This run uses the ASAP7 PDK with modified .lib files. The gates' delay, capacitance and power values were changed, so the results differ from those of the original ASAP7. The other PDK files (.lef, .gds, wire RC) are unchanged.

**config.mk**
```make
export PLATFORM = asap7
export DESIGN_NAME = seg7_scan_driver
export DESIGN_NICKNAME = d
export VERILOG_FILES = /design/src/rtl/seg7_pkg.sv /design/src/rtl/seg7_glyph_decode.sv /design/src/rtl/seg7_scan_driver.sv
export SDC_FILE = /design/constraint.sdc
export NUM_CORES = 1
export LEC_CHECK = 0
export BUFFER_PORTS_ARGS = -buffer_cell BUFx2_ASAP7_75t_R
export CAP_MARGIN = 20
export CORE_ASPECT_RATIO = 0.6
export CORE_UTILIZATION = 39
export CORNER = TC
export CTS_CLUSTER_DIAMETER = 25
export DETAILED_ROUTE_END_ITERATION = 7
export GPL_ROUTABILITY_DRIVEN = 1
export GPL_TIMING_DRIVEN = 0
export HOLD_SLACK_MARGIN = 10.0
export PLACE_DENSITY = 0.63
export SLEW_MARGIN = 40
export SYNTH_ARGS = -nofsm -noshare
export SYNTH_HDL_FRONTEND = slang
export SYNTH_HIERARCHICAL = 1
export SYNTH_MINIMUM_KEEP_SIZE = 0
export SYNTH_SLANG_ARGS = --single-unit
export TC_NLDM_LIB_FILES = /design/modified/asap7sc7p5t_AO_RVT_TT_nldm_211120.lib /design/modified/asap7sc7p5t_INVBUF_RVT_TT_nldm_220122.lib /design/modified/asap7sc7p5t_OA_RVT_TT_nldm_211120.lib /design/modified/asap7sc7p5t_SIMPLE_RVT_TT_nldm_211120.lib /design/modified/asap7sc7p5t_SEQ_RVT_TT_nldm_220123.lib
```
**constraint.sdc**
```tcl
# times in ps, capacitances in fF
create_clock -name clk -period 683 [get_ports clk]
set_clock_uncertainty 20 [all_clocks]
set_input_delay 102.45 -clock clk [delete_from_list [all_inputs] [get_ports clk]]
set_output_delay 102.45 -clock clk [all_outputs]
set_load 5 [all_outputs]
```
**src/rtl/seg7_pkg.sv**
```systemverilog
`default_nettype none
// ============================================================================
//  Module      : seg7_pkg
//  Description : Shared types and constants for the multiplexed 7-segment
//                display driver: segment pattern type, the all-off pattern,
//                glyph-set selectors and the two glyph lookup tables.
//  Revision    : 1.0 - initial release
// ----------------------------------------------------------------------------
//  Segment bit order is {DP,G,F,E,D,C,B,A}, active low (0 = segment lit).
//  Every table entry has DP off (bit 7 = 1); the driver ANDs the decimal
//  point in afterwards.
// ============================================================================
package seg7_pkg;

  typedef logic [7:0] seg_t;

  localparam seg_t SEG_OFF = 8'hFF;

  localparam int GLYPH_HEX    = 0;
  localparam int GLYPH_LEGACY = 1;

  // Entry [n] is the glyph for nibble n (listed F down to 0).
  localparam logic [15:0][7:0] c_hex_glyphs = {
    8'h8E, 8'h86, 8'hA1, 8'hC6, 8'h83, 8'h88, 8'h90, 8'h80,
    8'hF8, 8'h82, 8'h92, 8'h99, 8'hB0, 8'hA4, 8'hF9, 8'hC0
  };

  // Legacy set: digits as hex, A=blank, B=P, C=L, D=E, E=S, F=F.
  localparam logic [15:0][7:0] c_legacy_glyphs = {
    8'h8E, 8'h92, 8'h86, 8'hC7, 8'h8C, 8'hFF, 8'h90, 8'h80,
    8'hF8, 8'h82, 8'h92, 8'h99, 8'hB0, 8'hA4, 8'hF9, 8'hC0
  };

  function automatic seg_t glyph_lookup(input logic [3:0] nibble,
                                        input logic       legacy);
    return legacy ? c_legacy_glyphs[nibble] : c_hex_glyphs[nibble];
  endfunction

endpackage
`default_nettype wire

```
**src/rtl/seg7_glyph_decode.sv**
```systemverilog
`default_nettype none
// ============================================================================
//  Module      : seg7_glyph_decode
//  Description : Purely combinational nibble-to-segment decoder with a
//                selectable glyph set.
//  Revision    : 1.0 - initial release
// ----------------------------------------------------------------------------
//  Ports
//    i_nibble  in  4  value to display
//    i_legacy  in  1  0 = hex glyphs, 1 = legacy glyph set
//    o_seg     out 8  active-low {DP,G,F,E,D,C,B,A}, DP always off
// ============================================================================
module seg7_glyph_decode
  import seg7_pkg::*;
(
  input  logic [3:0] i_nibble,
  input  logic       i_legacy,
  output seg_t       o_seg
);

  assign o_seg = glyph_lookup(i_nibble, i_legacy);

endmodule
`default_nettype wire

```
**src/rtl/seg7_scan_driver.sv**
```systemverilog
`default_nettype none
// ============================================================================
//  Module      : seg7_scan_driver
//  Description : Multiplexed NUM_DIGITS-digit 7-segment driver. A packed
//                nibble word is accepted over valid/ready into a shadow
//                register and committed to the displayed (active) word only
//                at frame boundaries, so a frame never shows mixed words.
//                Digits share one active-low segment bus, with per-digit
//                anode strobes, a blanking gap at the start of every digit
//                slot, optional leading-zero blanking and two glyph sets.
//  Revision    : 1.0 - initial release
// ----------------------------------------------------------------------------
//  Build option
//    SEG7_BLINK_EN  adds i_blink_mask and BLINK_FRAMES; masked digits go dark
//                   during alternate runs of BLINK_FRAMES frames.
//  Ports
//    clk            in  1              system clock
//    rst            in  1              asynchronous active-high reset
//    i_load_valid   in  1              new display word offered
//    o_load_ready   out 1              shadow slot free
//    i_load_value   in  4*NUM_DIGITS   packed nibbles, digit 0 = [3:0]
//    i_load_dp      in  NUM_DIGITS     decimal point per digit, 1 = lit
//    i_load_lzb     in  1              leading-zero blanking for this word
//    i_blink_mask   in  NUM_DIGITS     (SEG7_BLINK_EN only) digits to blink
//    o_seg_n        out 8              {DP,G,F,E,D,C,B,A}, 0 = lit
//    o_an_n         out NUM_DIGITS     anode strobes, 0 = enabled
//    o_frame_tick   out 1              pulse in the frame-boundary cycle
// ============================================================================
module seg7_scan_driver
  import seg7_pkg::*;
#(
  parameter int NUM_DIGITS   = 6,
  parameter int SCAN_DIV     = 50000,
  parameter int BLANK_CYCLES = 500,
  parameter int GLYPH_MODE   = 0
`ifdef SEG7_BLINK_EN
  ,
  parameter int BLINK_FRAMES = 32
`endif
) (
  input  logic                    clk,
  input  logic                    rst,
  input  logic                    i_load_valid,
  output logic                    o_load_ready,
  input  logic [4*NUM_DIGITS-1:0] i_load_value,
  input  logic [NUM_DIGITS-1:0]   i_load_dp,
  input  logic                    i_load_lzb,
`ifdef SEG7_BLINK_EN
  input  logic [NUM_DIGITS-1:0]   i_blink_mask,
`endif
  output seg_t                    o_seg_n,
  output logic [NUM_DIGITS-1:0]   o_an_n,
  output logic                    o_frame_tick
);

  localparam int CNT_W = (SCAN_DIV > 1) ? $clog2(SCAN_DIV) : 1;
  localparam int IDX_W = (NUM_DIGITS > 1) ? $clog2(NUM_DIGITS) : 1;

  localparam logic [CNT_W-1:0] c_cnt_last  = CNT_W'(SCAN_DIV - 1);
  localparam logic [CNT_W-1:0] c_blank_end = CNT_W'(BLANK_CYCLES);
  localparam logic [IDX_W-1:0] c_idx_last  = IDX_W'(NUM_DIGITS - 1);
  localparam logic             c_legacy    = (GLYPH_MODE == GLYPH_LEGACY);

  // --------------------------------------------------------------------------
  // Scan state
  // --------------------------------------------------------------------------
  logic [CNT_W-1:0] r_cnt;
  logic [IDX_W-1:0] r_idx;

  logic w_cnt_wrap;
  logic w_frame;

  assign w_cnt_wrap = (r_cnt == c_cnt_last);
  assign w_frame    = w_cnt_wrap && (r_idx == c_idx_last);

  always_ff @(posedge clk or posedge rst) begin
    if (rst) begin
      r_cnt <= '0;
      r_idx <= '0;
    end else if (w_cnt_wrap) begin
      r_cnt <= '0;
      r_idx <= (r_idx == c_idx_last) ? '0 : r_idx + IDX_W'(1);
    end else begin
      r_cnt <= r_cnt + CNT_W'(1);
    end
  end

  // --------------------------------------------------------------------------
  // Load handshake: shadow register plus active (displayed) word
  // --------------------------------------------------------------------------
  logic                    r_pending;
  logic [4*NUM_DIGITS-1:0] r_sh_value;
  logic [NUM_DIGITS-1:0]   r_sh_dp;
  logic                    r_sh_lzb;
  logic [4*NUM_DIGITS-1:0] r_act_value;
  logic [NUM_DIGITS-1:0]   r_act_dp;
  logic                    r_act_lzb;

  logic w_accept;

  assign w_accept = i_load_valid && !r_pending;

  // Accept only happens with pending clear and commit only with pending set,
  // so a word accepted in a boundary cycle waits for the next boundary.
  always_ff @(posedge clk or posedge rst) begin
    if (rst) begin
      r_pending   <= 1'b0;
      r_sh_value  <= '0;
      r_sh_dp     <= '0;
      r_sh_lzb    <= 1'b0;
      r_act_value <= '0;
      r_act_dp    <= '0;
      r_act_lzb   <= 1'b0;
    end else begin
      if (w_frame && r_pending) begin
        r_act_value <= r_sh_value;
        r_act_dp    <= r_sh_dp;
        r_act_lzb   <= r_sh_lzb;
      end
      if (w_accept) begin
        r_sh_value <= i_load_value;
        r_sh_dp    <= i_load_dp;
        r_sh_lzb   <= i_load_lzb;
        r_pending  <= 1'b1;
      end else if (w_frame) begin
        r_pending  <= 1'b0;
      end
    end
  end

  assign o_load_ready = !r_pending;
  assign o_frame_tick = w_frame;

  // --------------------------------------------------------------------------
  // Current-digit selection and leading-zero detection
  // --------------------------------------------------------------------------
  logic [3:0]            w_nibble;
  logic                  w_dp_sel;
  logic                  w_lz_sel;
  logic [NUM_DIGITS-1:0] w_onehot;

  // Walking from the top digit down, v_zero_above stays set while every
  // nibble at or above the current position is zero; such a digit is a
  // leading zero unless it is digit 0.
  always_comb begin : p_digit_sel
    logic v_zero_above;
    w_nibble     = 4'h0;
    w_dp_sel     = 1'b0;
    w_lz_sel     = 1'b0;
    w_onehot     = '0;
    v_zero_above = 1'b1;
    for (int i = NUM_DIGITS - 1; i >= 0; i--) begin
      v_zero_above = v_zero_above && (r_act_value[4*i +: 4] == 4'h0);
      if (r_idx == IDX_W'(i)) begin
        w_nibble    = r_act_value[4*i +: 4];
        w_dp_sel    = r_act_dp[i];
        w_lz_sel    = v_zero_above && (i != 0);
        w_onehot[i] = 1'b1;
      end
    end
  end

  // --------------------------------------------------------------------------
  // Blink phase
  // --------------------------------------------------------------------------
  logic w_blink_off;

`ifdef SEG7_BLINK_EN
  localparam int BF_W = (BLINK_FRAMES > 1) ? $clog2(BLINK_FRAMES) : 1;

  logic [BF_W-1:0] r_blink_cnt;
  logic            r_blink_phase;

  always_ff @(posedge clk or posedge rst) begin
    if (rst) begin
      r_blink_cnt   <= '0;
      r_blink_phase <= 1'b0;
    end else if (w_frame) begin
      if (r_blink_cnt == BF_W'(BLINK_FRAMES - 1)) begin
        r_blink_cnt   <= '0;
        r_blink_phase <= !r_blink_phase;
      end else begin
        r_blink_cnt   <= r_blink_cnt + BF_W'(1);
      end
    end
  end

  assign w_blink_off = r_blink_phase && |(i_blink_mask & w_onehot);
`else
  assign w_blink_off = 1'b0;
`endif

  // --------------------------------------------------------------------------
  // Glyph decode and registered outputs
  // --------------------------------------------------------------------------
  seg_t w_glyph;
  logic w_in_gap;
  logic w_dark;

  seg7_glyph_decode u_glyph (
    .i_nibble (w_nibble),
    .i_legacy (c_legacy),
    .o_seg    (w_glyph)
  );

  assign w_in_gap = (r_cnt < c_blank_end);
  assign w_dark   = (r_act_lzb && w_lz_sel) || w_blink_off;

  seg_t                  r_seg_n;
  logic [NUM_DIGITS-1:0] r_an_n;

  // Table glyphs carry DP off, so clearing bit 7 lights the decimal point.
  always_ff @(posedge clk or posedge rst) begin
    if (rst) begin
      r_seg_n <= SEG_OFF;
      r_an_n  <= '1;
    end else if (w_in_gap) begin
      r_seg_n <= SEG_OFF;
      r_an_n  <= '1;
    end else begin
      r_an_n  <= ~w_onehot;
      r_seg_n <= w_dark ? SEG_OFF : (w_glyph & {!w_dp_sel, 7'h7F});
    end
  end

  assign o_seg_n = r_seg_n;
  assign o_an_n  = r_an_n;

endmodule
`default_nettype wire

```
**asap7_excerpts/config.mk**
```make
# Some lines of asap7/config.mk
# The design's config.mk overrides what is set with ?=.
export DONT_USE_CELLS          = *x1p*_ASAP7* *xp*_ASAP7*
export DONT_USE_CELLS          += SDF* ICG*
export MIN_ROUTING_LAYER       ?= M2
export MIN_CLK_ROUTING_LAYER   ?= M4
export MAX_ROUTING_LAYER       ?= M7
```
**asap7_excerpts/tech.lef**
```lef
# Some lines of asap7/lef/asap7_tech_1x_201209.lef
LAYER M2
  TYPE ROUTING ;
  DIRECTION HORIZONTAL ;
  WIDTH 0.018 ;
  PITCH 0.045 0.036 ;
END M2
LAYER M3
  TYPE ROUTING ;
  DIRECTION VERTICAL ;
  PITCH 0.036 ;
  WIDTH 0.018 ;
END M3
LAYER M4
  TYPE ROUTING ;
  DIRECTION HORIZONTAL ;
  PITCH 0.048 ;
  WIDTH 0.024 ;
END M4
LAYER M5
  TYPE ROUTING ;
  DIRECTION VERTICAL ;
  PITCH 0.048 ;
  WIDTH 0.024 ;
END M5
LAYER M6
  TYPE ROUTING ;
  DIRECTION HORIZONTAL ;
  PITCH 0.064 ;
  WIDTH 0.032 ;
END M6
LAYER M7
  TYPE ROUTING ;
  DIRECTION VERTICAL ;
  PITCH 0.064 ;
  WIDTH 0.032 ;
  TYPE ROUTING ;
  DIRECTION VERTICAL ;
END M7
# Some lines of asap7/lef/asap7sc7p5t_28_R_1x_220121a.lef
SITE asap7sc7p5t
  CLASS CORE ;
  SIZE 0.054 BY 0.270 ;
END asap7sc7p5t
```
**asap7_excerpts/setRC.tcl**
```tcl
# Some lines of asap7/setRC.tcl
# Resistance in kohm and capacitance in fF, per um of wire. Final timing uses extracted values instead.
set_layer_rc -layer M2 -resistance 4.62311E-02 -capacitance 1.84542E-01
set_layer_rc -layer M3 -resistance 3.63251E-02 -capacitance 1.53955E-01
set_layer_rc -layer M4 -resistance 2.03083E-02 -capacitance 1.89434E-01
set_layer_rc -layer M5 -resistance 1.93005E-02 -capacitance 1.71593E-01
set_layer_rc -layer M6 -resistance 1.18619E-02 -capacitance 1.76146E-01
set_layer_rc -layer M7 -resistance 1.25311E-02 -capacitance 1.47030E-01
set_wire_rc -signal -resistance 3.23151E-02 -capacitance 1.73323E-01
set_wire_rc -clock -resistance 5.13971E-02 -capacitance 1.44549E-01
```
**asap7_excerpts/modified/cells.lib**
```liberty
/* Modified .lib (not the original ASAP7 values) */
/* Excerpt of the modified library that the flow read. Cells: for some kinds of gate, the type with
   the most instances after synthesis of run 1. Some cells of the worst setup path after layout of
   run 1 are included. Delay tables are given for some arcs of that path, cut to the rows and
   columns near its slews and loads. Further tables are examples, with their first few index points
   only. All files have the units and conditions of the first. Everything else is left out. */
/* /design/modified/asap7sc7p5t_AO_RVT_TT_nldm_211120.lib (modified) */
library (asap7sc7p5t_AO_RVT_TT_nldm_211120) {
  delay_model : table_lookup;
  capacitive_load_unit (1,ff);
  leakage_power_unit : "1pW";
  time_unit : "1ps";
  voltage_unit : "1V";
  nom_voltage : 0.7;
  lu_table_template (delay_template_7x7_x1) {
    variable_1 : input_net_transition;
    variable_2 : total_output_net_capacitance;
  }
  cell (AO21x1_ASAP7_75t_R) {
    area : 0.08748;
    leakage_power () {
      value : 64.3065;
    }
    pin (Y) {
      direction : output;
      function : "(A1 * A2) + (B)";
      max_capacitance : 46.08;
      timing () {
        related_pin : "A1";
        timing_sense : positive_unate;
        timing_type : combinational;
        cell_rise (delay_template_7x7_x1) {
          index_1 ("5, 10");
          index_2 ("0.72, 1.44, 2.88");
          values ( \
            "18.3431, 21.9433, 28.4854", \
            "19.5619, 23.1604, 29.6965" \
          );
        }
      }
    }
    pin (A1) {
      direction : input;
      capacitance : 0.505983;
    }
    pin (A2) {
      direction : input;
      capacitance : 0.518718;
    }
    pin (B) {
      direction : input;
      capacitance : 0.519371;
    }
  }
}
/* /design/modified/asap7sc7p5t_INVBUF_RVT_TT_nldm_220122.lib (modified) */
library (asap7sc7p5t_INVBUF_RVT_TT_nldm_211120) {
  lu_table_template (delay_template_7x7_x1) {
    variable_1 : input_net_transition;
    variable_2 : total_output_net_capacitance;
  }
  cell (BUFx2_ASAP7_75t_R) {
    area : 0.0729;
    leakage_power () {
      value : 68.213;
    }
    pin (Y) {
      direction : output;
      function : "A";
      max_capacitance : 92.16;
      timing () {
        related_pin : "A";
        timing_sense : positive_unate;
        timing_type : combinational;
        cell_rise (delay_template_7x7_x1) {
          index_1 ("20, 40");
          index_2 ("2.88, 5.76");
          values ( \
            "19.9017, 24.5974", \
            "24.2112, 28.9559" \
          );
        }
      }
    }
    pin (A) {
      direction : input;
      capacitance : 0.427423;
    }
  }
  cell (BUFx3_ASAP7_75t_R) {
    area : 0.08748;
    pin (Y) {
      direction : output;
      function : "A";
      max_capacitance : 92.16;
      timing () {
        related_pin : "A";
        timing_sense : positive_unate;
        timing_type : combinational;
        cell_fall (delay_template_7x7_x1) {
          index_1 ("5, 10, 20");
          index_2 ("5.76, 11.52");
          values ( \
            "17.6478, 22.8348", \
            "18.9724, 24.177", \
            "21.8188, 26.8914" \
          );
        }
      }
    }
    pin (A) {
      direction : input;
      capacitance : 0.503672;
    }
  }
  cell (INVx1_ASAP7_75t_R) {
    area : 0.04374;
    leakage_power () {
      value : 19.4403;
    }
    pin (Y) {
      direction : output;
      function : "!A";
      max_capacitance : 46.08;
      timing () {
        related_pin : "A";
        timing_sense : negative_unate;
        timing_type : combinational;
        cell_rise (delay_template_7x7_x1) {
          index_1 ("5, 10");
          index_2 ("0.72, 1.44, 2.88");
          values ( \
            "7.18344, 10.2349, 16.1985", \
            "9.04733, 12.0805, 18.0054" \
          );
        }
      }
    }
    pin (A) {
      direction : input;
      capacitance : 0.582732;
    }
  }
}
/* /design/modified/asap7sc7p5t_OA_RVT_TT_nldm_211120.lib (modified) */
library (asap7sc7p5t_OA_RVT_TT_nldm_211120) {
  lu_table_template (delay_template_7x7_x1) {
    variable_1 : input_net_transition;
    variable_2 : total_output_net_capacitance;
  }
  power_lut_template (power_template_7x7_x1) {
    variable_1 : input_transition_time;
    variable_2 : total_output_net_capacitance;
  }
  cell (OA21x2_ASAP7_75t_R) {
    area : 0.10206;
    leakage_power () {
      value : 65.7941;
    }
    pin (Y) {
      direction : output;
      function : "(A1 * B) + (A2 * B)";
      max_capacitance : 92.16;
      timing () {
        related_pin : "A1";
        timing_sense : positive_unate;
        timing_type : combinational;
        cell_rise (delay_template_7x7_x1) {
          index_1 ("5, 10");
          index_2 ("1.44, 2.88");
          values ( \
            "20.1935, 23.7242", \
            "21.6495, 25.1778" \
          );
        }
      }
      internal_power () {
        related_pin : "B";
        when : "(!A1 * A2)";
        rise_power (power_template_7x7_x1) {
          index_1 ("5, 10");
          index_2 ("1.44, 2.88, 5.76");
          values ( \
            "0.14932, 0.156536, 0.163857", \
            "0.146137, 0.153135, 0.160643" \
          );
        }
      }
    }
    pin (A1) {
      direction : input;
      capacitance : 0.554684;
    }
    pin (A2) {
      direction : input;
      capacitance : 0.584891;
    }
    pin (B) {
      direction : input;
      capacitance : 0.572654;
    }
  }
}
/* /design/modified/asap7sc7p5t_SIMPLE_RVT_TT_nldm_211120.lib (modified) */
library (asap7sc7p5t_SIMPLE_RVT_TT_nldm_211120) {
  lu_table_template (delay_template_7x7_x1) {
    variable_1 : input_net_transition;
    variable_2 : total_output_net_capacitance;
  }
  power_lut_template (power_template_7x7_x1) {
    variable_1 : input_transition_time;
    variable_2 : total_output_net_capacitance;
  }
  cell (AND2x2_ASAP7_75t_R) {
    area : 0.08748;
    leakage_power () {
      value : 68.9016;
    }
    pin (Y) {
      direction : output;
      function : "(A * B)";
      max_capacitance : 92.16;
      timing () {
        related_pin : "A";
        timing_sense : positive_unate;
        timing_type : combinational;
        cell_rise (delay_template_7x7_x1) {
          index_1 ("5, 10, 20");
          index_2 ("1.44, 2.88");
          values ( \
            "23.9384, 28.3526", \
            "25.4305, 29.8314", \
            "28.2745, 32.6678" \
          );
        }
      }
    }
    pin (A) {
      direction : input;
      capacitance : 0.502659;
    }
    pin (B) {
      direction : input;
      capacitance : 0.547375;
    }
  }
  cell (NAND2x1_ASAP7_75t_R) {
    area : 0.08748;
    leakage_power () {
      value : 43.793;
    }
    pin (Y) {
      direction : output;
      function : "(!A) + (!B)";
      max_capacitance : 46.08;
      timing () {
        related_pin : "A";
        timing_sense : negative_unate;
        timing_type : combinational;
        cell_rise (delay_template_7x7_x1) {
          index_1 ("5, 10");
          index_2 ("0.72, 1.44, 2.88");
          values ( \
            "8.50922, 10.9399, 15.6807", \
            "9.91585, 12.4263, 17.1513" \
          );
        }
      }
    }
    pin (A) {
      direction : input;
      capacitance : 0.861459;
    }
    pin (B) {
      direction : input;
      capacitance : 0.861588;
    }
  }
  cell (NOR2x1_ASAP7_75t_R) {
    area : 0.08748;
    leakage_power () {
      value : 50.8789;
    }
    pin (Y) {
      direction : output;
      function : "(!A * !B)";
      max_capacitance : 46.08;
      timing () {
        related_pin : "B";
        timing_sense : negative_unate;
        timing_type : combinational;
        cell_rise (delay_template_7x7_x1) {
          index_1 ("10, 20");
          index_2 ("0.72, 1.44");
          values ( \
            "13.3074, 17.4393", \
            "16.8207, 21.6805" \
          );
        }
      }
    }
    pin (A) {
      direction : input;
      capacitance : 1.1816;
    }
    pin (B) {
      direction : input;
      capacitance : 1.20027;
    }
  }
  cell (OR4x1_ASAP7_75t_R) {
    area : 0.10206;
    leakage_power () {
      value : 64.8436;
    }
    pin (Y) {
      direction : output;
      function : "(A) + (B) + (C) + (D)";
      max_capacitance : 46.08;
      timing () {
        related_pin : "A";
        timing_sense : positive_unate;
        timing_type : combinational;
        cell_fall (delay_template_7x7_x1) {
          index_1 ("40, 80");
          index_2 ("0.72, 1.44, 2.88");
          values ( \
            "48.3226, 53.1418, 60.916", \
            "58.7179, 63.6704, 71.9673" \
          );
        }
      }
      internal_power () {
        related_pin : "D";
        rise_power (power_template_7x7_x1) {
          index_1 ("5, 10");
          index_2 ("0.72, 1.44");
          values ( \
            "0.126978, 0.132202", \
            "0.122919, 0.127894" \
          );
        }
      }
    }
    pin (A) {
      direction : input;
      capacitance : 0.524634;
    }
    pin (B) {
      direction : input;
      capacitance : 0.485632;
    }
    pin (C) {
      direction : input;
      capacitance : 0.482044;
    }
    pin (D) {
      direction : input;
      capacitance : 0.499164;
    }
  }
  cell (OR5x1_ASAP7_75t_R) {
    area : 0.11664;
    pin (Y) {
      direction : output;
      function : "(A) + (B) + (C) + (D) + (E)";
      max_capacitance : 46.08;
      timing () {
        related_pin : "E";
        timing_sense : positive_unate;
        timing_type : combinational;
        cell_fall (delay_template_7x7_x1) {
          index_1 ("5, 10, 20");
          index_2 ("0.72, 1.44, 2.88");
          values ( \
            "54.0596, 59.4831, 68.1035", \
            "55.3708, 60.7507, 69.4209", \
            "57.6136, 62.9997, 71.6628" \
          );
        }
      }
    }
    pin (A) {
      direction : input;
      capacitance : 0.454662;
    }
    pin (B) {
      direction : input;
      capacitance : 0.413307;
    }
    pin (C) {
      direction : input;
      capacitance : 0.411845;
    }
    pin (D) {
      direction : input;
      capacitance : 0.4124;
    }
    pin (E) {
      direction : input;
      capacitance : 0.445231;
    }
  }
  cell (TIEHIx1_ASAP7_75t_R) {
    area : 0.04374;
    leakage_power () {
      value : 0.438416;
    }
    pin (H) {
      direction : output;
      function : "1";
    }
  }
  cell (XOR2x2_ASAP7_75t_R) {
    area : 0.16038;
    leakage_power () {
      value : 86.1462;
    }
    pin (Y) {
      direction : output;
      function : "(A * !B) + (!A * B)";
      max_capacitance : 92.16;
      timing () {
        related_pin : "A";
        timing_sense : positive_unate;
        timing_type : combinational;
        when : "!B";
        cell_rise (delay_template_7x7_x1) {
          index_1 ("5, 10, 20");
          index_2 ("1.44, 2.88, 5.76");
          values ( \
            "24.8611, 29.0774, 36.3035", \
            "26.163, 30.3765, 37.6025", \
            "28.5771, 32.7709, 39.9717" \
          );
        }
      }
    }
    pin (A) {
      direction : input;
      capacitance : 0.79192;
    }
    pin (B) {
      direction : input;
      capacitance : 0.835947;
    }
  }
}
/* /design/modified/asap7sc7p5t_SEQ_RVT_TT_nldm_220123.lib (modified) */
library (asap7sc7p5t_SEQ_RVT_TT_nldm_220123) {
  lu_table_template (delay_template_7x7) {
    variable_1 : input_net_transition;
    variable_2 : total_output_net_capacitance;
  }
  power_lut_template (passive_power_template_7x1) {
    variable_1 : input_transition_time;
  }
  cell (DFFASRHQNx1_ASAP7_75t_R) {
    area : 0.37908;
    leakage_power () {
      value : 216.416;
    }
    pin (QN) {
      direction : output;
      function : "IQN";
      max_capacitance : 46.08;
      timing () {
        related_pin : "CLK";
        timing_sense : non_unate;
        timing_type : rising_edge;
        cell_fall (delay_template_7x7) {
          index_1 ("20, 40, 80");
          index_2 ("2.88, 5.76");
          values ( \
            "96.1672, 114.031", \
            "103.705, 121.575", \
            "114.639, 132.513" \
          );
        }
      }
    }
    pin (CLK) {
      direction : input;
      capacitance : 0.499931;
      internal_power () {
        when : "(!D * !RESETN * !SETN * !QN)";
        rise_power (passive_power_template_7x1) {
          index_1 ("5, 10, 20");
          values ( \
            "0.363139, 0.359187, 0.35255" \
          );
        }
      }
    }
    pin (D) {
      direction : input;
      capacitance : 0.606613;
    }
    pin (RESETN) {
      direction : input;
      capacitance : 0.798973;
    }
    pin (SETN) {
      direction : input;
      capacitance : 1.16581;
    }
    ff (IQN,IQNN) {
      clear : "!SETN";
      clocked_on : "CLK";
      next_state : "!D";
      preset : "!RESETN";
    }
  }
}
```
# results with the modified .lib
== Word-level counts from Yosys, hierarchy flattened ==
Memory sizes are Yosys's and may differ from the RTL's.
Index checks and enable logic that the tools add are counted.

* Register bits after elaboration: 96
* Bits in read-only memories: 128
* Output and inout bits: 16
* Logic and storage cells: 73
* Input bits: 34
* Memories kept: 1

* Multiplexer cells: 32
* Reductions and logical operators: 17
* Bitwise logic cells: 2
* Add/subtract/negate cells: 2
* Order comparisons: 2
* Equal/unequal tests: 6

{| class="wikitable"
|+ Memories
! memory !! depth !! bits a word !! read ports !! clocked after memory_dff !! wr ports !! RTL line !! text
|-
| (name not given) || 16 || 8 || 1 || 0 || 0 || seg7_pkg.sv:36 || <nowiki>return legacy ? c_legacy_glyphs[nibble] : c_hex_glyphs[nibble];</nowiki>
|}

{| class="wikitable"
|+ Operators by type and width
! cell !! count
|-
| $mux W4 || 6
|-
| $mux W8 || 3
|-
| $logic_not A4 Y1 || 5
|-
| $mux W1 || 20
|-
| $add A16 B1 Y16 const B || 1
|-
| $eq A16 B16 Y1 const B || 1
|-
| $lt A16 B9 Y1 const B || 1
|-
| $mux W16 || 1
|-
| $and A8 B8 Y8 || 1
|-
| $logic_and A1 B1 Y1 || 8
|-
| $eq A3 B2 Y1 const B || 2
|-
| $eq A3 B3 Y1 const B || 2
|-
| $mux W6 || 1
|-
| $not A6 Y6 || 1
|-
| $lt A4 B5 Y1 const B || 1
|-
| $add A3 B1 Y3 const B || 1
|-
| $eq A3 B1 Y1 const B || 1
|-
| $logic_not A3 Y1 || 1
|-
| $mux W3 || 1
|-
| $logic_not A1 Y1 || 2
|-
| $reduce_bool A2 Y1 || 1
|}

== Longest topological paths before layout ==
Gate-level depths: netlist of run 1.

* Depth after elaboration: 12
* Gate-level depth with buffers: 13
* Mapped depth without buffers: 9

== Cells and area by module ==
Netlist of run 1, hierarchy kept.

{| class="wikitable"
|+ Modules (own cells, without submodules)
! module !! seq. area each (um^2) !! times used !! cells each !! area each (um^2)
|-
| seg7_scan_driver || 36.392 || 1 || 475 || 69.765
|-
| seg7_glyph_decode || 0.000 || 1 || 52 || 5.599
|}

== Worst setup path before layout of run 1 ==
No wires, ideal clock.

* Kind: reg2out
* From: register r_cnt[0]
* To: output o_frame_tick
* Arrival: 325.3 ps
* Buffers on the path: 3
* Setup slack: 235.3 ps
* Stages on the path, launching flop included: 8
* Data required time: 560.6 ps
* Path through: DFFASRHQNx1 -> OR4x1 -> BUFx6f -> OR5x1 -> BUFx6f -> OR2x2 -> BUFx3 -> NOR2x1

* Cells in the longest elaborated chain, start to end: 2

{| class="wikitable"
|+ Ends and longest elaborated chain
! item !! RTL line !! text
|-
| from (decl) || seg7_scan_driver.sv:67 || <nowiki>logic [CNT_W-1:0] r_cnt;</nowiki>
|-
| from (signal assigned) || seg7_scan_driver.sv:84 || <nowiki>r_cnt <= r_cnt + CNT_W'(1);</nowiki>
|-
| $eq A16 B16 Y1 || seg7_scan_driver.sv:73 || <nowiki>assign w_cnt_wrap = (r_cnt == c_cnt_last);</nowiki>
|-
| $logic_and A1 B1 Y1 || seg7_scan_driver.sv:74 || <nowiki>assign w_frame = w_cnt_wrap && (r_idx == c_idx_last);</nowiki>
|-
| to (decl) || seg7_scan_driver.sv:53 || <nowiki>output logic o_frame_tick</nowiki>
|}

No other way between the ends.

== Final worst setup path of run 1 ==
Ends and elaborated chain as after synthesis.

== Cells and area after synthesis of run 1, for the excerpt's cell types ==
{| class="wikitable"
|+ Cells by type
! cell !! count !! area (um^2)
|-
| DFFASRHQNx1 || 96 || 36.392
|-
| INVx1 || 88 || 3.849
|-
| OA21x2 || 69 || 7.042
|-
| NAND2x1 || 44 || 3.849
|-
| OR4x1 || 42 || 4.287
|-
| BUFx2 || 29 || 2.114
|-
| AO21x1 || 17 || 1.487
|-
| AND2x2 || 13 || 1.137
|-
| NOR2x1 || 9 || 0.787
|-
| XOR2x2 || 7 || 1.123
|-
| OR5x1 || 3 || 0.350
|-
| BUFx3 || 2 || 0.175
|-
| TIEHIx1 || 2 || 0.087
|-
| types not in the excerpt (30) || 106 || 12.685
|-
| total || 527 || 75.364
|}

== Cell delays on the worst setup path of the routed design of run 1 ==
With extracted wires. A load is pins plus wire; the timer also models wire resistance, so a delay can differ from the table's value at that load.

* Kind: reg2out
* Clock arrival at the launching flip-flop: 51.4 ps

{| class="wikitable"
|+ Arcs
! cell !! pins !! transitions !! wire delay to the input (ps) !! input slew (ps) !! output load (fF) !! cell delay (ps) !! arrival at the output (ps)
|-
| DFFASRHQNx1 || CLK to QN || rise to fall || 0.0 || 26.6 || 4.07 || 105.9 || 157.3
|-
| OR4x1 || A to Y || fall to fall || 0.3 || 63.2 || 1.04 || 56.5 || 214.1
|-
| BUFx6f || A to Y || fall to fall || 0.0 || 20.3 || 8.62 || 19.4 || 233.6
|-
| OR5x1 || E to Y || fall to fall || 0.7 || 12.4 || 1.01 || 58.0 || 292.3
|-
| BUFx6f || A to Y || fall to fall || 0.1 || 21.9 || 9.45 || 19.8 || 312.2
|-
| OR2x2 || B to Y || fall to fall || 0.5 || 13.8 || 0.54 || 27.6 || 340.2
|-
| BUFx3 || A to Y || fall to fall || 0.0 || 9.6 || 8.19 || 20.7 || 360.9
|-
| NOR2x1 || B to Y || fall to rise || 0.5 || 19.0 || 0.53 || 15.2 || 376.6
|-
| BUFx2 || A to Y || rise to rise || 0.0 || 21.8 || 5.42 || 23.8 || 400.5
|}

* Arrival: 401.7 ps
* Data required time: 560.5 ps
* Setup slack: 158.9 ps

# results with the modified .lib
==> results of run 1 <==
worst max-delay path by stage:
stage | from | endpoint | slack [ps]
finish | r_cnt[0] | o_frame_tick | 159
detailed placement | r_cnt[0] | o_frame_tick | 223
floorplan | rst | o_an_n[0] | 92
global route | r_cnt[0] | o_frame_tick | 147
CTS | r_cnt[0] | o_frame_tick | 160
global placement | rst | o_seg_n[2] | -28
layout make-up:
class | count | area (um2)
clock buffer | 11 | 1.44
buffer | 41 | 4.27
inverter | 91 | 4.20
multi-input combinational | 296 | 30.4
sequential | 96 | 36.4
timing repair buffer | 52 | 4.53
tie | 99 | 4.33
fill | 973 | 100
clock inverter | 4 | 0.379
tap | 78 | 2.27
cell families (layout without fill, tap and decap cells):
logic type	count (synthesis)	after routing	share of synthesized area, %
and+or+nand+nor	169	169	21.2
xor gates and xnor gates	12	12	2.57
buffers and inverters	132	199	11.2
other	3	99	0.174
AOI/OAI and AO/OA	115	115	16.5
DFF	96	96	48.3
per-stage QoR:
stage / util [%] / cells / setup WS, ps / TNS (ps) / area, um2
2_1_floorplan: - / 623 / 91.5 / 0 / 79.6
3_3_place_gp: 45.4 / 750 / -28.1 / -385 / 85.4
3_5_place_dp: 45.9 / 753 / 223 / 0 / 86.4
4_1_cts: 46.9 / 768 / 160 / 0 / 88.2
5_1_grt: 46.9 / 768 / 147 / 0 / 88.2
6_report: 46.9 / 768 / 159 / 0 / 88.2
report_power, final:
| group | leakage (nW) | total (W) | switching, W | internal [W] |
|---|---|---|---|---|
| combinational | 26.7 | 0.0000282 | 0.0000145 | 0.0000137 |
| sequential | 12.2 | 0.000175 | 0.00000445 | 0.000170 |
| clock | 1.12 | 0.0000978 | 0.0000594 | 0.0000384 |
cell usage after synthesis, drive strengths merged (5+ instances only):
master and number:
OA21 69, XNOR2 5, OR4 42, XOR2 7
AND3 11, DFFASRHQN 96, OR2 7, NAND2 44
NOR2 9, AND4 10, INV 91, AO21 18
OR3 25, OA211 7, OAI21 7, BUF 41
AND2 13
state kept, by name, indices dropped and copies added, names as in the netlist:
| name | cells |
|---|---|
| r_act_value | 24 |
| r_sh_value | 24 |
| r_cnt | 16 |
| o_seg_n | 8 |
| o_an_n | 6 |
| r_act_dp | 6 |
| r_sh_dp | 6 |
| r_idx | 3 |
| r_act_lzb | 1 |
| r_pending | 1 |
| r_sh_lzb | 1 |
critical path: stages, from the launching register on:
cell and delay [ps]:
DFFASRHQNx1 106, OR4x1 57, BUFx6f 19, OR5x1 58, BUFx6f 20, OR2x2 28
BUFx3 21, NOR2x1 15, BUFx2 24
layer usage:
layer	global-route usage (%)	share of wire (%)
M2	19.3	44
M3	11.9	42
M4	2.75	12
M5	1.20	1.7
M6	0	0
M7	0	0
cells in the final DEF (no fill, tap or decap), types with 9 or more instances in the layout:
master       count
AND2x2          13
AND4x1          10
AO21x1          17
BUFx2           78
BUFx4            9
DFFASRHQNx1     96
INVx1           87
NAND2x1         44
NOR2x1           9
OA21x2          69
OR3x1           25
OR4x1           42
TIEHIx1         97
==> qor.csv, run 1 <==
metric;value;unit
Routed WL;1.45;mm
synthesis-to-layout area growth;17.1;%
Worst slew margin;75.4;%
CTS Root Cell;BUFx4;
P per Cell Area;3410;nW/um2
Worst Path Required;561;ps
HPWL Detailed;1.12;mm
total track usage;7.06;%
Max Cap Viol;0;
R2R Path Start;r_idx[1];
status;complete, no violations;
diode count;0;
R2R setup slack;236;ps
clock tree buffer depth;2;
PostCTS Resize Cnt;0;
Synth area leader;DFFASRHQNx1;
Hold Worst Slack;15.5;ps
total power;0.000301;W
WS Path Type;reg2out;
Congestion Overflow GR;0;
H-tree levels;3;
full die area;255;um2
Core Area;188;um2
final slew viol count;0;
sequential element share of the synthesized area;48.3;%
routed len/inst;1.89;um
hold_buf cts;0;
static leakage;40.1;nW
antenna-violating nets left;0;
M3 WL;608;um
clock-pin transition on the worst setup and hold timing paths;27;ps
Via density;6.78;
syn avg cell area;0.143;um2
vias in the first global route;4755;
share of layout cells above drive strength 1;33.8;%
top post-synthesis cells by area;DFFASRHQNx1 48%, OA21x2 9.3%, OR4x1 5.7%;
final setup vio count;0;
M4 wire length;174;um
row count;39;
IO Port Bufs;49;
worst min path class;in2async;
Setup crit start kind;register;
maximum vdd drop;1.00;mV
RSZ-0062 raised after global routing;false;
Final period util;76.7;%
Die Span Y;12.8;um
Via Count;5204;
Nets;720;
Yosys reg bits;96;
initial core utilization;40.0;%
crit path time final;524;ps
initial DRC count;120;
async set-reset flop share out of synthesis;100;%
Chip Width;19.9;um
count of cell types in the netlist;43;
main flop type after synthesis;DFFASRHQNx1;
Ys Warns;33;
CTS Sinks;96;
synthesized cell area;75.4;um2
Hold Vio Cnt, Final;0;
FF-to-FF path depth;10;
Synth Instances;527;
Post-route DRC;0;
first-pass GRT wire length;2.33;mm
clock latency on the worst-skew pair;51;ps
IO Count;50;
Worst-Margin Slew;78.6;ps
first-pass detailed-route iteration total;4;
CTS tree;done;
share of the synthesized area in the top cell type;48.3;%
M2 WL;640;um
crit end category;output pin;
Max Fclk;1.91;GHz
Num CTS Buffers;9;
largest net degree at the start of global routing;34;
CP arrival;402;ps
Post-CTS Setup Inserts;0;
worst r2r dst;o_seg_n[3];
Worst Path Max Fanout;10;
GPL Wtd Cong;0.556;
Note: power is estimated with default switching activity, not from simulation.
==> run 2: changes to the inputs <==
Settings changed: PLACE_DENSITY 0.63 to 0.65.
Clock period 683 ps to 435 ps, I/O delays scaled along.
# results with the modified .lib
==> qor.csv, run 2 (same netlist as run 1, synthesis figures left out) <==
metric;value;unit;change
status;complete, no violations;;
clock-pin transition on the worst setup and hold timing paths;27;ps;about the same
final setup vio count;0;;unchanged
Num CTS Buffers;9;;unchanged
M3 WL;612;um;+0.66%
HPWL Detailed;1.09;mm;-2.1%
dpl ws;-4.30;ps;-228 ps
Via density;6.71;;-1.0%
GPL Wtd Cong;0.560;;+0.74%
worst min path class;in2reg;;
M2 WL;639;um;-0.16%
Core Area;188;um2;unchanged
critical path launch point;r_idx[1];;
H-tree levels;3;;unchanged
final slew viol count;0;;unchanged
Max Cap Viol;0;;unchanged
fin worst setup slack;9.64;ps;-149 ps
IO Port Bufs;49;;unchanged
Routed WL;1.47;mm;+1.6%
initial DRC count;151;;+26%
top flop regs;r_act_value (24), r_sh_value (24), r_cnt (16);;
Multi-input gate area;30.5;um2;+0.24%
CTS tree;done;;
Max Fclk;2.35;GHz;
vias in the first global route;4901;;+3.1%
Slowest Stage Delay on Critical Path;74;ps;-32 ps
Worst-Margin Slew;74.0;ps;-4.60 ps
Worst slew margin;76.9;%;+1.4 points
row count;39;;unchanged
post-layout instance area;91.9;um2;+4.1%
Die Span Y;12.8;um;unchanged
Cell Chain, Critical Path;BUFx2 -> INVx2 -> OR3x2 -> OA211x2 -> NAND2x1 -> BUFx12f -> INVx8 -> BUFx12f -> OR3x1 -> AO21x1 -> OA211x2 -> OR3x1;;
static leakage;42.5;nW;+5.9%
first-pass GRT wire length;2.40;mm;+2.7%
DP Area;86.1;um2;-0.35%
Chip Width;19.9;um;unchanged
CP top delay family;simple AND/OR/NAND/NOR gates;;
critical path depth;12;;+4
largest net degree at the start of global routing;37;;+8.8%
Setup crit start kind;register;;
clock tree buffer depth;2;;unchanged
Worst Setup EP;o_seg_n[1];;
maximum vdd drop;1.44;mV;+44%
initial core utilization;40.0;%;unchanged
crit end category;register;;
first-pass detailed-route iteration total;3;;-1
clock latency on the worst-skew pair;51;ps;about the same
CTS Root Cell;BUFx4;;
Nets;766;;+6.4%
R2R Path Start;r_idx[1];;
Worst Path Required;459;ps;-102 ps
share of layout cells above drive strength 1;38.5;%;+4.8 points
routed len/inst;1.81;um;-4.3%
Inst Count DP;752;;-0.13%
commonest non-fill, non-tap cell in the layout;BUFx2;;
CTS Sinks;96;;unchanged
Worst Path Max Fanout;10;;unchanged
Congestion Overflow GR;0;;unchanged
P per Cell Area;5140;nW/um2;+51%
R2R setup slack;10;ps;-226 ps
WP buf/inv;5;;+1
Post-route DRC;0;;unchanged
Via Count;5466;;+5.0%
antenna-violating nets left;0;;unchanged
CP arrival;449;ps;+47 ps
M4 wire length;189;um;+8.6%
# fillers;951;;-2.3%
diode count;0;;unchanged
storage element area;36.4;um2;unchanged
most frequent cells in the layout;110 x BUFx2, 97 x TIEHIx1, 96 x DFFASRHQNx1;;
RSZ-0062 raised after global routing;false;;
synthesis-to-layout area growth;21.9;%;
full die area;255;um2;unchanged
total track usage;7.23;%;+0.17 points
crit path time final;425;ps;
FF-to-FF path depth;12;;+2
Final period util;97.8;%;
WS Path Type;reg2reg;;
Post-Layout Cell Count;815;;+6.1%
Hold Vio Cnt, Final;0;;unchanged
CP max-delay cell;DFFASRHQNx1;;
worst r2r dst;o_seg_n[1];;
IO Count;50;;unchanged
hold path cells;3;;
==> run 2: cell count changes in the layout (fill, tap and decap cells not counted), moves of 2 or more <==
cell and change:
INVx2 +2, BUFx3 +14, INVx5 +2, BUFx2 +32, INVx1 -2
==> run 2: report_power, final <==
group          internal [W]  switching [W]
combinational     0.0000242      0.0000237
sequential         0.000267     0.00000684
clock             0.0000530      0.0000972
==> run 2: worst register-to-register path, delay by kind of cell (launching register included) <==
kind	cells	stage delay (ps)
buffers and inverters	5	93
flip-flops	1	74
AO/OA/AOI/OAI	3	95
AND/OR/NAND/NOR	4	137
==> run 2: final cells by class <==
type	instances	share of cell area [%]
Sequential cell	96	39.6
Tie cell	99	4.71
Multi-Input combinational cell	296	33.2
Buffer	40	4.59
Clock buffer	11	1.32
Tap cell	78	2.48
Timing Repair Buffer	99	8.68
Inverter	91	4.62
Clock inverter	5	0.825
==> run 2: worst min-delay path by stage <==
stage / startpoint / to / slack (ps)
2_1_floorplan: i_load_dp[0] / r_sh_dp[0] / 52
3_3_place_gp: r_cnt[0] / r_cnt[0] / 57
3_5_place_dp: rst / r_cnt[13] / 48
4_1_cts: rst / r_cnt[15] / 10
5_1_grt: i_load_dp[2] / r_sh_dp[2] / 12
6_report: i_load_dp[2] / r_sh_dp[2] / 14
==> run 2: timing repair <==
action,CTS,global route
hold buffers,34,1
gates cloned,0,0
setup buffers,8,5
hold endpoints to repair,57,1
endpoints found under the setup margin,5,5
pin swaps,2,3
gates resized for setup,4,6
==> run 2: layer usage <==
layer  up-vias  GRT usage (%)  share of wire, %
M4          43           2.78                13
M3         337           12.1                42
M6           0              0                 0
M2        3024           19.5                43
M1        2058              -                 -
M5           4           1.63               2.1
M7           -              0                 0
==> run 2: per-stage QoR <==
step / setup TNS (ps) / util [%] / total power, W / hold slack (ps)
floorplan: 0 / - / 0.000316 / 52.0
global placement: -2.43 / 45.4 / 0.000323 / 57.2
detailed placement: -10.5 / 45.8 / 0.000325 / 47.7
CTS: 0 / 48.5 / 0.000475 / 10.1
global route: 0 / 48.8 / 0.000486 / 11.9
finish: 0 / 48.8 / 0.000472 / 14.2
==> run 3: changes to the inputs <==
Settings changed: PLACE_DENSITY 0.65 to 0.63.
Clock period 435 ps to 448 ps, I/O delays scaled along.
# results with the modified .lib
==> qor.csv, run 3 (same netlist as run 1, synthesis figures left out) <==
metric;value;unit;change
status;complete, no violations;;
Routed WL;1.48;mm;+0.68%
worst r2r dst;o_seg_n[5];;
Slowest Stage Delay on Critical Path;86;ps;+12 ps
first-pass detailed-route iteration total;4;;+1
synthesis-to-layout area growth;22.6;%;
final slew viol count;0;;unchanged
IO Port Bufs;49;;unchanged
initial core utilization;40.0;%;unchanged
register share of total power;56.2;%;-1.8 points
total track usage;7.24;%;about the same
Post-route DRC;0;;unchanged
top flop regs;r_act_value (24), r_sh_value (24), r_cnt (16);;
row count;39;;unchanged
CP arrival;354;ps;-95 ps
initial DRC count;137;;-9.3%
H-tree levels;3;;unchanged
final setup vio count;0;;unchanged
RSZ-0062 raised after global routing;true;;
total power;0.000473;W;+0.28%
IO Count;50;;unchanged
Num CTS Buffers;9;;unchanged
Hold Vio Cnt, Final;0;;unchanged
WS Path Type;reg2out;;
CP max-delay cell;DFFASRHQNx1;;
full die area;255;um2;unchanged
vias in the first global route;4834;;-1.4%
Nets;765;;-0.13%
Worst-Margin Slew;86.3;ps;+12.3 ps
CTS tree;done;;
most frequent cells in the layout;111 x BUFx2, 97 x TIEHIx1, 96 x DFFASRHQNx1;;
GPL Wtd Cong;0.553;;-1.1%
worst min path class;in2async;;
FF-to-FF path depth;12;;unchanged
routed len/inst;1.82;um;+0.80%
CP most frequent cell;BUFx6f;;
Core Area;188;um2;unchanged
Pint;0.000350;W;+1.7%
maximum vdd drop;1.51;mV;+4.4%
sw frac;26.0;%;-1.1 points
Via density;6.59;;-1.7%
CTS Sinks;96;;unchanged
P per Cell Area;5120;nW/um2;-0.24%
net switching power;0.000123;W;-3.6%
Max Cap Viol;0;;unchanged
share of layout cells above drive strength 1;38.5;%;-0.084 points
Final period util;98.6;%;
static leakage;42.8;nW;+0.75%
Comb pwr share;9.9;%;-0.2 points
Worst Path Max Fanout;8;;-2
Chip Width;19.9;um;unchanged
crit end category;output pin;;
fin worst setup slack;6.49;ps;-3.15 ps
Max Fclk;2.26;GHz;
antenna-violating nets left;0;;unchanged
largest net degree at the start of global routing;36;;-2.7%
CTS Root Cell;BUFx4;;
HPWL Detailed;1.11;mm;+1.4%
first-pass GRT wire length;2.39;mm;-0.42%
crit path time final;442;ps;
clock tree buffer depth;2;;unchanged
Cell Chain, Critical Path;OR4x1 -> BUFx6f -> OR5x1 -> BUFx6f -> OR2x2 -> BUFx6f -> NOR2x2 -> BUFx6f;;
Congestion Overflow GR;0;;unchanged
Worst Path Required;361;ps;-98 ps
dpl ws;5.30;ps;+9.60 ps
R2R Path Start;r_idx[2];;
critical path launch point;r_cnt[3];;
diode count;0;;unchanged
R2R setup slack;7;ps;-3 ps
commonest non-fill, non-tap cell in the layout;BUFx2;;
clock latency on the worst-skew pair;54;ps;+2 ps
Worst slew margin;73.0;%;-3.8 points
Die Span Y;12.8;um;unchanged
clock share of power;34.0;%;+2.2 points
Via Count;5368;;-1.8%
Setup crit start kind;register;;
clock-pin transition on the worst setup and hold timing paths;27;ps;about the same
run 3: power groups by stage:
stage | clock, W | combinational (W) | sequential, W
3_3_place_gp | 0 | 0.0000399 | 0.000274
4_1_cts | 0.000164 | 0.0000465 | 0.000266
3_5_place_dp | 0 | 0.0000421 | 0.000274
5_1_grt | 0.000171 | 0.0000496 | 0.000266
6_report | 0.000161 | 0.0000467 | 0.000266
2_1_floorplan | 0 | 0.0000333 | 0.000273
run 3: per-stage QoR:
stage	TNS [ps]	hold slack [ps]	cells	instance area (um2)	utilization (%)
2_1_floorplan	0	54.0	623	79.6	-
3_3_place_gp	0	57.5	750	85.4	45.4
3_5_place_dp	0	52.6	752	86.1	45.8
4_1_cts	0	16.2	808	91.6	48.7
5_1_grt	-5.63	11.5	814	92.4	49.1
6_report	0	13.5	814	92.4	49.1
run 3: final cells by class:
type	instances	area [um2]
clock inverter	4	0.846
multi-input combinational	296	30.5
tap	78	2.27
sequential	96	36.4
fill	968	95.8
inverter	91	4.23
tie	99	4.33
buffer	41	4.33
clock buffer	12	1.65
timing repair buffer	97	7.81
run 3: how the worst max path moves through the flow:
| stage | to | depth (start not counted) |
|---|---|---|
| after floorplan | o_frame_tick | 7 |
| after global placement | o_seg_n[1] | 12 |
| after detailed placement | o_seg_n[1] | 12 |
| after CTS | o_frame_tick | 7 |
| after global routing | o_frame_tick | 8 |
| final | o_frame_tick | 8 |
run 3: layer usage:
layer,vias to the layer above,wire length (um),global-route usage (%)
M7,-,0,0
M6,0,0,0
M5,0,23,1.30
M4,28,156,2.64
M3,304,630,12.3
M2,2980,672,19.7
M1,2056,-,-
run 3: repair_timing:
| item | 4_1_cts | 5_1_grt |
|---|---|---|
| setup buffers | 6 | 6 |
| setup endpoints to repair | 2 | 5 |
| gates resized for setup | 2 | 6 |
| hold buffers | 34 | 0 |
| endpoints found under the hold margin | 66 | 0 |
| pin swaps | 2 | 2 |
run 3: worst max-delay path, delay by kind of cell, from the launching register on:
family                 cells  cell delay, ps
DFF                        1              86
and+or+nand+nor            4             146
buffers and inverters      4              66
